===== config.mk =====
export PLATFORM = ihp-sg13g2
export DESIGN_NAME = violation_handler
export DESIGN_NICKNAME = d
export VERILOG_FILES = /design/src/rtl/sec_mon_pkg.sv /design/src/rtl/violation_handler_hold_timer.sv /design/src/rtl/violation_handler.sv
export SDC_FILE = /design/constraint.sdc
export NUM_CORES = 1
export LEC_CHECK = 0
export ABC_AREA = 1
export BUFFER_PORTS_ARGS = -buffer_cell sg13g2_buf_2
export CORE_AREA = 20 20 129 132
export CTS_CLUSTER_SIZE = 5
export DETAILED_ROUTE_END_ITERATION = 7
export DIE_AREA = 0 0 149 152
export MAX_ROUTING_LAYER = Metal4
export PLACE_DENSITY = 0.65
export REMOVE_ABC_BUFFERS = 1
export SYNTH_ARGS = -nofsm -noshare
export SYNTH_HDL_FRONTEND = slang
export SYNTH_SLANG_ARGS = --single-unit
export TNS_END_PERCENT = 20

===== constraint.sdc =====
create_clock -name clk -period 3.25 [get_ports clk]
set_input_delay 0.65 -clock clk [delete_from_list [all_inputs] [get_ports clk]]
set_output_delay 0.65 -clock clk [all_outputs]
set_load 0.01 [all_outputs]

===== src/rtl/sec_mon_pkg.sv =====
// Shared definitions for the security monitor and its violation handler.
//
// Contents:
//   vh_state_e        - violation handler FSM state encoding
//   CAUSE_*_BIT       - bit positions inside the 3-bit viol_cause record
//   *_MIN / *_MAX     - legal ranges for the handler parameters
//   sat_inc8()        - 8-bit saturating increment used by the violation counter
package sec_mon_pkg;

    typedef enum logic [1:0] {
        ST_IDLE = 2'd0,
        ST_HOLD = 2'd1,
        ST_COOL = 2'd2,
        ST_LOCK = 2'd3
    } vh_state_e;

    localparam int CAUSE_W        = 3;
    localparam int CAUSE_DATA_BIT = 0;
    localparam int CAUSE_CODE_BIT = 1;
    localparam int CAUSE_WR_BIT   = 2;

    localparam int TIMER_W = 8;
    localparam int COUNT_W = 8;

    localparam int RST_HOLD_MIN = 1;
    localparam int RST_HOLD_MAX = 255;
    localparam int COOLDOWN_MIN = 0;
    localparam int COOLDOWN_MAX = 255;
    localparam int MAX_VIOL_MIN = 1;
    localparam int MAX_VIOL_MAX = 255;

    // Increment that sticks at all-ones instead of wrapping to zero.
    function automatic logic [COUNT_W-1:0] sat_inc8(input logic [COUNT_W-1:0] v);
        logic [COUNT_W-1:0] r;
        if (v == {COUNT_W{1'b1}}) begin
            r = v;
        end else begin
            r = v + {{(COUNT_W-1){1'b0}}, 1'b1};
        end
        return r;
    endfunction

endpackage


===== src/rtl/violation_handler_hold_timer.sv =====
// hold_timer: 8-bit loadable down-counter used for both the CPU reset pulse
// width and the post-pulse cooldown window.
//
// Ports:
//   clk, rst   - clock and asynchronous active-high reset (counter -> 0)
//   load       - load load_val this cycle (has priority over en)
//   load_val   - value to load
//   en         - decrement by one when the counter is non-zero
//   value      - current counter value
//   zero       - counter value is zero
module hold_timer
    import sec_mon_pkg::*;
(
    input  logic               clk,
    input  logic               rst,
    input  logic               load,
    input  logic [TIMER_W-1:0] load_val,
    input  logic               en,
    output logic [TIMER_W-1:0] value,
    output logic               zero
);

    logic [TIMER_W-1:0] cnt_q;
    logic [TIMER_W-1:0] cnt_d;

    always_comb begin
        cnt_d = cnt_q;
        if (load) begin
            cnt_d = load_val;
        end else if (en && (cnt_q != '0)) begin
            cnt_d = cnt_q - {{(TIMER_W-1){1'b0}}, 1'b1};
        end
    end

    always_ff @(posedge clk or posedge rst) begin
        if (rst) begin
            cnt_q <= '0;
        end else begin
            cnt_q <= cnt_d;
        end
    end

    assign value = cnt_q;
    assign zero  = (cnt_q == '0);

endmodule


===== src/rtl/violation_handler.sv =====
// violation_handler: turns the access monitor's violation level into a timed
// CPU reset pulse, records what caused it, counts accepted violations and
// latches a permanent-reset lockout once the count reaches MAX_VIOL.
//
// Parameters:
//   RST_HOLD  - CPU reset pulse width in cycles (1..255)
//   COOLDOWN  - cycles after the pulse during which violations are ignored (0..255)
//   MAX_VIOL  - accepted-violation count that triggers lockout (1..255)
//
// Ports:
//   clk, rst             - clock, asynchronous active-high reset
//   viol                 - violation level from the access monitor
//   pc                   - CPU program counter
//   data_en/code_en/code_wr, data_addr/code_addr - access qualifiers/addresses
//   clr_status           - software acknowledge, clears viol_valid only
//   cpu_rst_req          - registered CPU reset request
//   viol_valid           - a capture record is present
//   viol_pc, viol_addr   - captured pc and faulting address
//   viol_cause           - {code write, code fetch, data access}
//   viol_count           - accepted violations, saturating at 255
//   lockout              - permanent-reset state flag
//
// Every output is a flop; cpu_rst_req must be routed to the CPU reset tree
// downstream and never back into rst.
module violation_handler
    import sec_mon_pkg::*;
#(
    parameter int RST_HOLD = 8,
    parameter int COOLDOWN = 4,
    parameter int MAX_VIOL = 16
) (
    input  logic               clk,
    input  logic               rst,
    input  logic               viol,
    input  logic [15:0]        pc,
    input  logic               data_en,
    input  logic               code_en,
    input  logic               code_wr,
    input  logic [15:0]        data_addr,
    input  logic [15:0]        code_addr,
    input  logic               clr_status,
    output logic               cpu_rst_req,
    output logic               viol_valid,
    output logic [15:0]        viol_pc,
    output logic [15:0]        viol_addr,
    output logic [CAUSE_W-1:0] viol_cause,
    output logic [COUNT_W-1:0] viol_count,
    output logic               lockout
);

    // Elaboration-time parameter range checks.
    if ((RST_HOLD < RST_HOLD_MIN) || (RST_HOLD > RST_HOLD_MAX)) begin : g_bad_rst_hold
        $error("violation_handler: RST_HOLD out of range 1..255");
    end
    if ((COOLDOWN < COOLDOWN_MIN) || (COOLDOWN > COOLDOWN_MAX)) begin : g_bad_cooldown
        $error("violation_handler: COOLDOWN out of range 0..255");
    end
    if ((MAX_VIOL < MAX_VIOL_MIN) || (MAX_VIOL > MAX_VIOL_MAX)) begin : g_bad_max_viol
        $error("violation_handler: MAX_VIOL out of range 1..255");
    end

    // The timer is loaded with N-1 and the phase ends on the cycle it reads
    // zero, so a phase lasts exactly N cycles.
    localparam logic [TIMER_W-1:0] HOLD_LOAD  = TIMER_W'(RST_HOLD - 1);
    localparam logic [TIMER_W-1:0] COOL_LOAD  = (COOLDOWN > 0) ? TIMER_W'(COOLDOWN - 1) : '0;
    localparam logic               COOL_EN    = (COOLDOWN > 0);
    localparam logic [COUNT_W-1:0] MAX_VIOL_C = COUNT_W'(MAX_VIOL);

    vh_state_e          state_q, state_d;
    logic               cpu_rst_req_q, cpu_rst_req_d;
    logic               viol_valid_q, viol_valid_d;
    logic [15:0]        viol_pc_q, viol_pc_d;
    logic [15:0]        viol_addr_q, viol_addr_d;
    logic [CAUSE_W-1:0] viol_cause_q, viol_cause_d;
    logic [COUNT_W-1:0] viol_count_q, viol_count_d;
    logic               lockout_q, lockout_d;

    logic               timer_load;
    logic [TIMER_W-1:0] timer_load_val;
    logic               timer_en;
    logic               timer_zero;
    // Counter value is only observed through the zero flag here.
    logic [TIMER_W-1:0] timer_value_unused;

    hold_timer u_hold_timer (
        .clk      (clk),
        .rst      (rst),
        .load     (timer_load),
        .load_val (timer_load_val),
        .en       (timer_en),
        .value    (timer_value_unused),
        .zero     (timer_zero)
    );

    always_comb begin
        state_d        = state_q;
        cpu_rst_req_d  = cpu_rst_req_q;
        viol_valid_d   = viol_valid_q;
        viol_pc_d      = viol_pc_q;
        viol_addr_d    = viol_addr_q;
        viol_cause_d   = viol_cause_q;
        viol_count_d   = viol_count_q;
        lockout_d      = lockout_q;
        timer_load     = 1'b0;
        timer_load_val = HOLD_LOAD;
        timer_en       = 1'b0;

        // Acknowledge first so that an acceptance in the same cycle overrides it.
        if (clr_status) begin
            viol_valid_d = 1'b0;
        end

        case (state_q)
            ST_IDLE: begin
                if (viol) begin
                    viol_pc_d                    = pc;
                    viol_addr_d                  = data_en ? data_addr : code_addr;
                    viol_cause_d                 = '0;
                    viol_cause_d[CAUSE_DATA_BIT] = data_en;
                    viol_cause_d[CAUSE_CODE_BIT] = code_en;
                    viol_cause_d[CAUSE_WR_BIT]   = code_wr;
                    viol_valid_d                 = 1'b1;
                    viol_count_d                 = sat_inc8(viol_count_q);
                    cpu_rst_req_d                = 1'b1;
                    timer_load                   = 1'b1;
                    timer_load_val               = HOLD_LOAD;
                    state_d                      = ST_HOLD;
                end
            end

            ST_HOLD: begin
                if (timer_zero) begin
                    // viol_count_q already includes the violation that opened this pulse.
                    if (viol_count_q >= MAX_VIOL_C) begin
                        state_d   = ST_LOCK;
                        lockout_d = 1'b1;
                    end else if (COOL_EN) begin
                        state_d        = ST_COOL;
                        cpu_rst_req_d  = 1'b0;
                        timer_load     = 1'b1;
                        timer_load_val = COOL_LOAD;
                    end else begin
                        state_d       = ST_IDLE;
                        cpu_rst_req_d = 1'b0;
                    end
                end else begin
                    timer_en = 1'b1;
                end
            end

            ST_COOL: begin
                if (timer_zero) begin
                    state_d = ST_IDLE;
                end else begin
                    timer_en = 1'b1;
                end
            end

            ST_LOCK: begin
                cpu_rst_req_d = 1'b1;
                lockout_d     = 1'b1;
            end

            default: begin
                state_d       = ST_IDLE;
                cpu_rst_req_d = 1'b0;
            end
        endcase
    end

    always_ff @(posedge clk or posedge rst) begin
        if (rst) begin
            state_q       <= ST_IDLE;
            cpu_rst_req_q <= 1'b0;
            viol_valid_q  <= 1'b0;
            viol_pc_q     <= '0;
            viol_addr_q   <= '0;
            viol_cause_q  <= '0;
            viol_count_q  <= '0;
            lockout_q     <= 1'b0;
        end else begin
            state_q       <= state_d;
            cpu_rst_req_q <= cpu_rst_req_d;
            viol_valid_q  <= viol_valid_d;
            viol_pc_q     <= viol_pc_d;
            viol_addr_q   <= viol_addr_d;
            viol_cause_q  <= viol_cause_d;
            viol_count_q  <= viol_count_d;
            lockout_q     <= lockout_d;
        end
    end

    assign cpu_rst_req = cpu_rst_req_q;
    assign viol_valid  = viol_valid_q;
    assign viol_pc     = viol_pc_q;
    assign viol_addr   = viol_addr_q;
    assign viol_cause  = viol_cause_q;
    assign viol_count  = viol_count_q;
    assign lockout     = lockout_q;

endmodule


-- Yosys cells after proc, flatten, opt, wreduce, memory -nomap -nowiden
Cells that the tools add are included.
- register bits: 56
- output and inout bits: 46
- word-level logic and storage cells: 63
- add/sub/neg operators: 2
- magnitude comparators: 1
- eq/ne operators: 9
- multiplexer cells: 27
- bitwise logic cells: 1
- reductions and logical operators: 14
- operators with widths (kind ; number):
    16-bit 2-to-1 mux ; 1
    8-bit 2-to-1 mux ; 2
    1-bit 2-to-1 mux ; 14
    2-bit inequality test, second input constant ; 5
    3-bit 2-to-1 mux ; 3
    8-bit by 1-bit adder with 8-bit output, second input constant ; 1
    8-bit == test, second input constant ; 1
    8-bit by 5-bit greater-or-equal comparator with 1-bit output, second input constant ; 1
    8-bit zero test ; 1
    4-bit AND reduction ; 2
    8-bit nonzero test ; 1
    8-bit by 1-bit subtractor with 8-bit output, second input constant ; 1
    2-bit 2-to-1 mux ; 3
    2-bit one-hot mux with 3 select lines ; 1
    3-bit AND reduction ; 2
    3-bit nonzero test ; 2
    2-bit == test, second input constant ; 2
    1-bit one-hot mux with 2 select lines ; 2
    2-bit nonzero test ; 2
    1-bit one-hot mux with 3 select lines ; 1
    2-bit by 1-bit == test with 1-bit output, second input constant ; 1
    2-bit zero test ; 1
    2-bit AND reduction ; 1
    2-bit OR reduction ; 1
    2 further kinds ; 2

-- Depth between registers and ports, before layout
Gate-level depths: netlist (run 1).
- depth after elaboration: 6
- mapped depth: 9
- gate-level depth less buffers: 8

-- Cells and area by module
Synthesis (run 1) repeated with hierarchy kept, for this count alone.
- cells, all modules: 289
- area total of the unflattened synthesis: 4878.9 µm²
- by module, submodules not included (module ; times used ; cells each ; area an instance (µm²) ; sequential area each (µm²)):
    violation_handler ; 1 ; 211 ; 3911.8 ; 2351.5
    hold_timer ; 1 ; 78 ; 967.1 ; 391.9

-- Worst setup path before layout (run 1)
No wires, ideal clock.
- path type: input to register
- start point: input port viol
- end point: register viol_cause_q[1], in the netlist viol_cause[1]
- arrival: 1.304 ns
- required time: 3.132 ns
- setup slack: 1.828 ns
- stages: 5
- path buffers: 2
- cell sequence: nor2b_1 > nand2_1 > buf_2 > buf_2 > mux2_1
- word-level cells in the longest chain between the ends: 1
- RTL lines (item ; line ; RTL):
    start, declared ; violation_handler.sv:34 ; input logic viol,
    2-bit AND reduction (no line) ; - ;
    end signal, assigned ; violation_handler.sv:187 ; viol_cause_q <= viol_cause_d;
    end, declared ; violation_handler.sv:74 ; logic [CAUSE_W-1:0] viol_cause_q, viol_cause_d;
Every way passes these cells.
A chain may end at the register's enable or synchronous reset.

-- Worst setup path in the final report (run 1)
- start point: input port viol
- end point: register viol_addr_q[1], in the netlist viol_addr[1]
- word-level cells in the longest chain between the ends: 1
- RTL lines (item ; line ; RTL):
    2-bit AND reduction (no line) ; - ;
    end signal, assigned ; violation_handler.sv:186 ; viol_addr_q <= viol_addr_d;
    end, declared ; violation_handler.sv:73 ; logic [15:0] viol_addr_q, viol_addr_d;
Every way passes these cells.

==> results of run 1 <==
[per-layer routing]
metal | share of wire [%] | wire length, microns | GRT usage, % | up-vias
Metal4 | 0.42 | 39 | 0 | 0
Metal2 | 52 | 4805 | 13.20 | 852
Metal3 | 48 | 4476 | 10.12 | 10
Metal5 | 0 | 0 | - | -
Metal1 | - | - | - | 1115
[worst paths after layout]
path,startpoint,endpoint,slack [ps],cells after the start
worst min register to register,lockout$_DFFE_PP0P_,lockout$_DFFE_PP0P_,280,2
max in group asynchronous,rst,lockout$_DFFE_PP0P_,1840,5
worst max-delay path,viol,viol_addr[1]$_DFFE_PP0P_,1620,8
worst min-delay path,lockout$_DFFE_PP0P_,lockout$_DFFE_PP0P_,280,2
worst max register to register,u_hold_timer.value[0]$_DFFE_PP0P_,u_hold_timer.value[3]$_DFFE_PP0P_,1830,9
min in group asynchronous,rst,viol_cause[0]$_DFFE_PP0P_,710,2
[Yosys cell counts, types with 3 or more instances]
| cell type | number | area, sq um |
|---|---|---|
| nor2b_1 | 6 | 54.43 |
| buf_1 | 7 | 50.80 |
| buf_2 | 3 | 27.22 |
| nand2_1 | 31 | 225.0 |
| mux2_1 | 19 | 344.7 |
| nor2_1 | 14 | 101.6 |
| o21ai_1 | 37 | 335.7 |
| nand2b_1 | 19 | 172.4 |
| nand4_1 | 3 | 32.66 |
| nor2_2 | 3 | 32.66 |
| a21oi_1 | 6 | 54.43 |
| xnor2_1 | 3 | 43.55 |
| nand3_1 | 8 | 72.58 |
| dfrbpq_1 | 56 | 2743 |
| inv_1 | 20 | 108.9 |
[stage by stage]
stage                     hold slack, ps  cells  util (%)
after floorplan                    264.2    238         -
after global placement             271.6    362     48.51
after detailed placement           273.4    362     48.51
after CTS                          288.2    371     49.65
after global routing               307.5    371     49.65
final                              284.2    371     49.65
[layout make-up]
class                      instances  area [sq um]  share of cell area, %
timing repair buffer             124          1081                  18.97
clock buffer                       9         130.6                  2.292
multi-input combinational        162          1637                  28.71
inverter                          20         108.9                  1.910
sequential                        56          2743                  48.12
[kinds of logic (layout without fill, tap and decap cells)]
kind of cell,after synthesis,in the layout,synth area share (%)
DFF,56,56,59.88
muxes,19,19,7.525
and+or+nand+nor,94,94,17.82
AOI/OAI and AO/OA,45,45,9.109
xor gates and xnor gates,4,4,1.267
buffers and inverters,31,153,4.396
[worst register-to-register path, stage delays in order (launching register included)]
cell and delay, ps:
dfrbpq_1 200, nor2_2 80, nand3_1 150, nor3_2 160, nand3_1 280, buf_1 180, nand2_2 90, nor2b_2 50
nand2_1 30, nor2b_2 90
[state kept, by name (all words and copies together) (netlist names), 2 cells and up]
register and cells:
viol_addr 16, viol_count 8, viol_cause 3, state_q 2
u_hold_timer.value 8, viol_pc 16
[power breakdown]
group	internal (mW)	switching (mW)	total [mW]
clock	0.102	0.133	0.235
sequential	1.30	0.100	1.40
combinational	0.273	0.263	0.536
total	1.68	0.496	2.17
==> summary.txt, run 1 <==
Site Rows -> 28
Number of well taps -> 0
Most used cell, CP -> buf_1
Hold buffers post-CTS -> 0
P&R area growth vs syn -> 24.44%
Max-fanout violation count -> 0
# DRC -> 0
CP required -> 3350 ps
# diodes -> 0
Final hold violation count -> 0
Routed len/inst -> 25.12 microns
First-pass GRT wire length -> 14390 microns
Clk slew on worst S/H paths -> 50 ps
Top FF cell, synth -> dfrbpq_1
Setup Buffers After CTS -> 0
Clk Latency, worst-skew pair -> 230 ps
Die Ht -> 152 microns
CP max stage delay -> 190 ps
Ys Warns -> 1
Via density -> 5.329
Share of cells above drive strength 1 -> 32.08%
Setup CP Type -> input pin to flop
GRT Overall Usage -> 7.968%
Fin crit period -> 1629 ps
Relative slew slack -> 89.47%
MaxCap Viol Count -> 0
WP buf/inv -> 5
Cell variety after synth -> 26
Synth Register Bits -> 56
HP Class -> flop to flop
Crit-path cells -> buf_2, nor2b_1, nand2_1, buf_1, buf_1, buf_1, buf_1, o21ai_1
Crit. End Element -> flop
Setup ws final -> 1621 ps
Mapped Cells -> 249
Number of global-route vias before repair -> 2217
TNS Setup -> 0 ps
Final instance area -> 0.005701 sq mm
Power density cells -> 381.1 mW/mm^2
Total core area -> 0.01148 sq mm
Place WS -> 1349 ps
GRT overflow -> 0
CP top delay family -> buffers and inverters
Period utilization -> 50.12%
Unrepaired setup endpoints after global routing -> no
Number of buffers on the longest clock path -> 2
CP Launch Type -> input pin
Routed WL -> 9321 microns
H-tree depth -> 3
Cts repair resizes -> 0
Initial DRC Count -> 62
Arrival @ worst endpoint -> 1730 ps
Slew Viols, Final -> 0
Routed vias -> 1977
Leak Pwr -> 393.8 nW
Largest net degree at the start of global routing -> 9
CTS sink cnt -> 56
Power, Total -> 2.173 mW
DRT Pass-1 Iters -> 4
Peak supply drop -> 3.599 mV
Synthesized area per cell -> 18.40 sq um
DIE AREA -> 0.02265 sq mm
Setup violations, final -> 0
Port Buffer Count -> 100
Initial Util -> 39.90%
Nets -> 428
Initial antenna violation count -> 0
Post-Syn Area -> 0.004581 sq mm
DP Area -> 0.005570 sq mm
Critical path peak fanout -> 8
I/O pins -> 101
FMAX -> 613.9 MHz
Worst-margin pin slew -> 264.0 ps
Post-DP HPWL -> 7741 microns
FILL cells -> 669
Routed Antenna Nets -> 0
Run status -> completed
Placer congestion estimate -> 0.7283
Most common cell after layout, fill and taps aside -> buf_2
Die span in x -> 149 microns
Clk_skew -> 3.362 ps
Seq/Total Area, Yosys -> 59.88%
Root buffer cell -> buf_4
CTS tree -> built
Total CTS buffers -> 9
Critical Path Slowest Stage Cell -> nand2_1
Most frequent cells in the layout -> buf_2 (100), dfrbpq_1 (56), o21ai_1 (37), nand2_1 (31), buf_1 (24)
(Power assumes the default switching activity.)
==> inputs of run 2 (changes only) <==
clock period = 1.5 ns   (was 3.25 ns; I/O delays follow)
==> summary.txt, run 2 (synthesis gave the netlist of run 1 again) <==
Run status -> completed
Die span in x -> 149 microns
Via density -> 5.290
Site Rows -> 28
Reg2Reg Depth -> 7
DP Area -> 0.005596 sq mm
Initial antenna violation count -> 0
DIE AREA -> 0.02265 sq mm
Routed Antenna Nets -> 0
Most common cell after layout, fill and taps aside -> buf_2
CP max stage delay -> 250 ps
Sw Share -> 22.86%
Number of buffers on the longest clock path -> 2
Routed vias -> 1968
Leak Pwr -> 390.1 nW
Hold Path Depth -> 2
Setup CP Type -> flop to flop
Initial Util -> 39.90%
Critical path peak fanout -> 6
Total core area -> 0.01148 sq mm
Total CTS buffers -> 9
Clk network pwr share -> 11.0%
Sequential Power Share -> 64.2%
Power density cells -> 823.0 mW/mm^2
Routed WL -> 9255 microns
CTS tree -> built
Most frequent cells in the layout -> buf_2 (106), dfrbpq_1 (56), o21ai_1 (37), nand2_1 (31), inv_1 (20)
Most used cell, CP -> nand3_1
Period utilization -> 85.94%
CP Launch Type -> flop
Fin crit period -> 1289 ps
Root buffer cell -> buf_4
R2R setup slack -> 210 ps
Setup violations, final -> 0
Largest net degree at the start of global routing -> 9
Hold buffers post-CTS -> 0
Worst-margin pin slew -> 229.2 ps
Relative slew slack -> 90.86%
Final hold violation count -> 0
GRT overflow -> 0
Combinational share of power -> 24.7%
Clk slew on worst S/H paths -> 50 ps
FMAX -> 775.7 MHz
Port Buffer Count -> 100
Multi-input logic area -> 0.001637 sq mm
Initial DRC Count -> 55
Slew Viols, Final -> 0
Share of cells above drive strength 1 -> 33.87%
Max-fanout violation count -> 0
Cts repair resizes -> 0
WL Metal2 -> 4879 microns
H-tree depth -> 3
P&R area growth vs syn -> 24.99%
Arrival @ worst endpoint -> 1390 ps
# diodes -> 0
WHS Endpoint -> viol_valid$_DFF_PP0_
P_int -> 3.635 mW
Placer congestion estimate -> 0.7300
FILL cells -> 683
CTS sink cnt -> 56
Crit-path cells -> nor2_2, nand3_1, nor3_2, nand3_1, buf_2, nand3_1, nand3_1
CP required -> 1600 ps
Peak supply drop -> 17.64 mV
DRT Pass-1 Iters -> 4
Unrepaired setup endpoints after global routing -> no
Metal3 WL -> 4352 microns
Metal4 wire length -> 23 microns
Post-DP HPWL -> 7609 microns
HP Class -> input pin to flop
Clk Latency, worst-skew pair -> 230 ps
FF-to-FF End -> u_hold_timer.value[0]$_DFFE_PP0P_
Critical Path Slowest Stage Cell -> nand3_1
Nets -> 429
Clk_skew -> 4.765 ps
Post-Layout Cell Count -> 372
# DRC -> 0
Final instance area -> 0.005726 sq mm
Crit. End Element -> flop
I/O pins -> 101
Routed len/inst -> 24.88 microns
Critical R2R Launch -> u_hold_timer.value[0]$_DFFE_PP0P_
Setup Buffers After CTS -> 0
Number of well taps -> 0
Sw power -> 1.077 mW
First-pass GRT wire length -> 14280 microns
GRT Overall Usage -> 7.895%
Inst Count DP -> 363
MaxCap Viol Count -> 0
Die Ht -> 152 microns
Sequential Area -> 0.002743 sq mm
Hold Crit Start -> clr_status
Number of global-route vias before repair -> 2191
run 2: cell count changes in the layout (fill, tap and decap cells not counted), sizes merged:
cell / before / now
buf: 133 / 134
run 2: area by class of cell:
type	instances	share of cell area, %
sequential	56	47.91
multi-input combinational	162	28.58
timing repair buffer	125	19.33
clock buffer	9	2.281
inverter	20	1.901
run 2: metal layers:
layer | global-route usage [%] | share of wire (%) | up-vias
Metal2 | 13.44 | 53 | 848
Metal1 | - | - | 1113
Metal4 | 0 | 0.25 | 0
Metal3 | 9.746 | 47 | 7
Metal5 | - | 0 | -
run 2: worst max-delay path, delay by kind of cell (launching register included):
| kind | cells | cell delay [ps] |
|---|---|---|
| buffers and inverters | 1 | 170 |
| flip-flops | 1 | 200 |
| AND/OR/NAND/NOR | 6 | 780 |
run 2: how the worst max path moves through the flow:
stage                                            from                                 to  cells after the start
global route        u_hold_timer.value[0]$_DFFE_PP0P_  u_hold_timer.value[0]$_DFFE_PP0P_                      7
CTS                 u_hold_timer.value[0]$_DFFE_PP0P_  u_hold_timer.value[0]$_DFFE_PP0P_                      7
finish              u_hold_timer.value[0]$_DFFE_PP0P_  u_hold_timer.value[0]$_DFFE_PP0P_                      7
detailed placement                               viol             viol_pc[0]$_DFFE_PP0P_                      6
global placement                                 viol             viol_pc[1]$_DFFE_PP0P_                      6
floorplan                                        viol          viol_count[5]$_DFFE_PP0P_                      5
run 2: through the flow:
stage	setup WS, ps	hold WS (ps)	utilization (%)	total power [mW]	setup TNS, ps
final	210.9	204.2	49.87	4.713	0
after CTS	208.4	192.0	49.87	4.774	0
after floorplan	-515.6	264.2	-	3.652	-16730
after detailed placement	158.6	276.9	48.74	4.257	0
after global routing	83.61	191.5	49.87	4.965	0
after global placement	219.7	273.4	48.74	4.234	0
run 2: power by group through the flow:
stage          logic (mW)  clock network, mW  registers [mW]
2_1_floorplan       0.528                  0            3.12
3_3_place_gp         1.17                  0            3.06
3_5_place_dp         1.20                  0            3.06
4_1_cts              1.19              0.542            3.04
5_1_grt              1.30              0.584            3.08
6_report             1.17              0.520            3.03
==> inputs of run 3 (changes only) <==
BUFFER_PORTS_ARGS = not set   (was -buffer_cell sg13g2_buf_2)
CORE_AREA = 20 20 117 120   (was 20 20 129 132)
DIE_AREA = 0 0 137 140   (was 0 0 149 152)
DONT_BUFFER_PORTS = 1   (was not set)
PLACE_DENSITY = 0.67   (was 0.65)
==> summary.txt, run 3 (synthesis gave the netlist of run 1 again) <==
Routed WL -> 8090 microns
FILL cells -> 510
Initial antenna violation count -> 0
Final hold violation count -> 0
WHS -> 151.1 ps
# diodes -> 0
Critical path peak fanout -> 7
R2R setup slack -> 220 ps
Unrepaired setup endpoints after global routing -> no
# DRC -> 0
Clk Latency, worst-skew pair -> 230 ps
FF-to-FF End -> u_hold_timer.value[1]$_DFFE_PP0P_
P&R area growth vs syn -> 4.832%
Arrival @ worst endpoint -> 1390 ps
Post-DP HPWL -> 6596 microns
FMAX -> 782.8 MHz
Period utilization -> 85.17%
Routed vias -> 1621
DRT Pass-1 Iters -> 4
Critical Path Slowest Stage Cell -> dfrbpq_1
Post-Layout Cell Count -> 269
Clk_skew -> 2.503 ps
WHS Endpoint -> viol_valid$_DFF_PP0_
Die Ht -> 140 microns
Reg2Reg Depth -> 9
Power density cells -> 906.1 mW/mm^2
Cts repair resizes -> 0
I/O pins -> 101
Setup violations, final -> 0
GRT overflow -> 0
Root buffer cell -> buf_4
Relative slew slack -> 90.23%
Number of buffers on the longest clock path -> 2
Setup Buffers After CTS -> 0
Hold Path Depth -> 1
Slew Viols, Final -> 0
Number of global-route vias before repair -> 1758
Die span in x -> 137 microns
Nets -> 326
GRT Overall Usage -> 8.197%
Leak Pwr -> 293.3 nW
Routed len/inst -> 30.07 microns
Worst-margin pin slew -> 244.9 ps
Peak supply drop -> 15.17 mV
CP Launch Type -> flop
Port Buffer Count -> 0
Routed Antenna Nets -> 0
Number of well taps -> 0
Setup CP Type -> flop to flop
Via density -> 6.026
Place WS -> 178.6 ps
Hold Crit Start -> clr_status
Critical R2R Launch -> u_hold_timer.value[0]$_DFFE_PP0P_
CP max stage delay -> 200 ps
Largest net degree at the start of global routing -> 34
CP required -> 1610 ps
Inst Count DP -> 260
Site Rows -> 25
Share of the core filled with cells -> 52.68%
Share of cells above drive strength 1 -> 8.922%
Placer congestion estimate -> 0.7299
CP top delay family -> simple AND/OR/NAND/NOR gates
Most used cell, CP -> nand3_1
Max-fanout violation count -> 0
Run status -> completed
Total core area -> 0.009117 sq mm
First-pass GRT wire length -> 12200 microns
Most common cell after layout, fill and taps aside -> dfrbpq_1
Most frequent cells in the layout -> dfrbpq_1 (56), o21ai_1 (37), nand2_1 (31), inv_1 (20)
HP Class -> input pin to flop
Crit-path cells -> nor2_2, nand3_1, nor3_2, nand3_1, buf_1, buf_1, nand3_1, nand2_1, nand3b_1
CTS tree -> built
Crit. End Element -> flop
Clk slew on worst S/H paths -> 50 ps
DIE AREA -> 0.01918 sq mm
Initial DRC Count -> 63
CTS sink cnt -> 56
Hold buffers post-CTS -> 0
MaxCap Viol Count -> 0
Fin crit period -> 1277 ps
H-tree depth -> 3
Total CTS buffers -> 9
Setup ws final -> 222.5 ps
Initial Util -> 50.25%
WP buf/inv -> 2
-- run 3: changes by cell type in the layout (fill, tap and decap cells not counted), sizes merged --
cell / previous run / this run
buf: 134 / 31
-- run 3: cell type report --
class	count	area (sq um)	area share (%)
multi-input combinational	162	1637	34.08
sequential	56	2743	57.12
timing repair buffer	22	183.3	3.816
clock buffer	9	130.6	2.720
inverter	20	108.9	2.267
-- run 3: metrics by stage --
stage          instance area [sq um]  power (mW)  setup TNS [ps]
2_1_floorplan                   4489       3.652          -16730
3_3_place_gp                    4672       3.888               0
3_5_place_dp                    4672       3.908               0
4_1_cts                         4803       4.414               0
5_1_grt                         4803       4.585               0
6_report                        4803       4.352               0
-- run 3: worst register-to-register path: stages (launching register included) --
cell and delay [ps]:
dfrbpq_1 200, nor2_2 70, nand3_1 160, nor3_2 160, nand3_1 130, buf_1 160, buf_1 120, nand3_1 60
nand2_1 60, nand3b_1 40
-- run 3: power breakdown --
| group | switching, mW | total, mW | internal [mW] |
|---|---|---|---|
| Combinational | 0.311 | 0.636 | 0.326 |
| Sequential | 0.380 | 3.20 | 2.82 |
| Clock | 0.290 | 0.512 | 0.221 |
| Total | 0.981 | 4.35 | 3.37 |
-- run 3: routing by layer --
| metal | global-route usage, % | share of wire [%] | routed length [microns] | vias to the layer above |
|---|---|---|---|---|
| Metal2 | 14.04 | 51 | 4127 | 709 |
| Metal3 | 9.922 | 48 | 3917 | 6 |
| Metal1 | - | - | - | 906 |
| Metal4 | 0 | 0.56 | 45 | 0 |
| Metal5 | - | 0 | 0 | - |
-- run 3: how the worst max path moves through the flow --
stage                                       from  cells past startpoint                                end  slack, ps
2_1_floorplan                               viol                      5          viol_count[5]$_DFFE_PP0P_       -520
3_3_place_gp                                viol                      5             viol_pc[6]$_DFFE_PP0P_        220
3_5_place_dp                                viol                      6          viol_addr[11]$_DFFE_PP0P_        180
4_1_cts        u_hold_timer.value[0]$_DFFE_PP0P_                      9  u_hold_timer.value[3]$_DFFE_PP0P_        210
5_1_grt        u_hold_timer.value[0]$_DFFE_PP0P_                      8  u_hold_timer.value[2]$_DFFE_PP0P_         90
6_report       u_hold_timer.value[0]$_DFFE_PP0P_                      9  u_hold_timer.value[1]$_DFFE_PP0P_        220
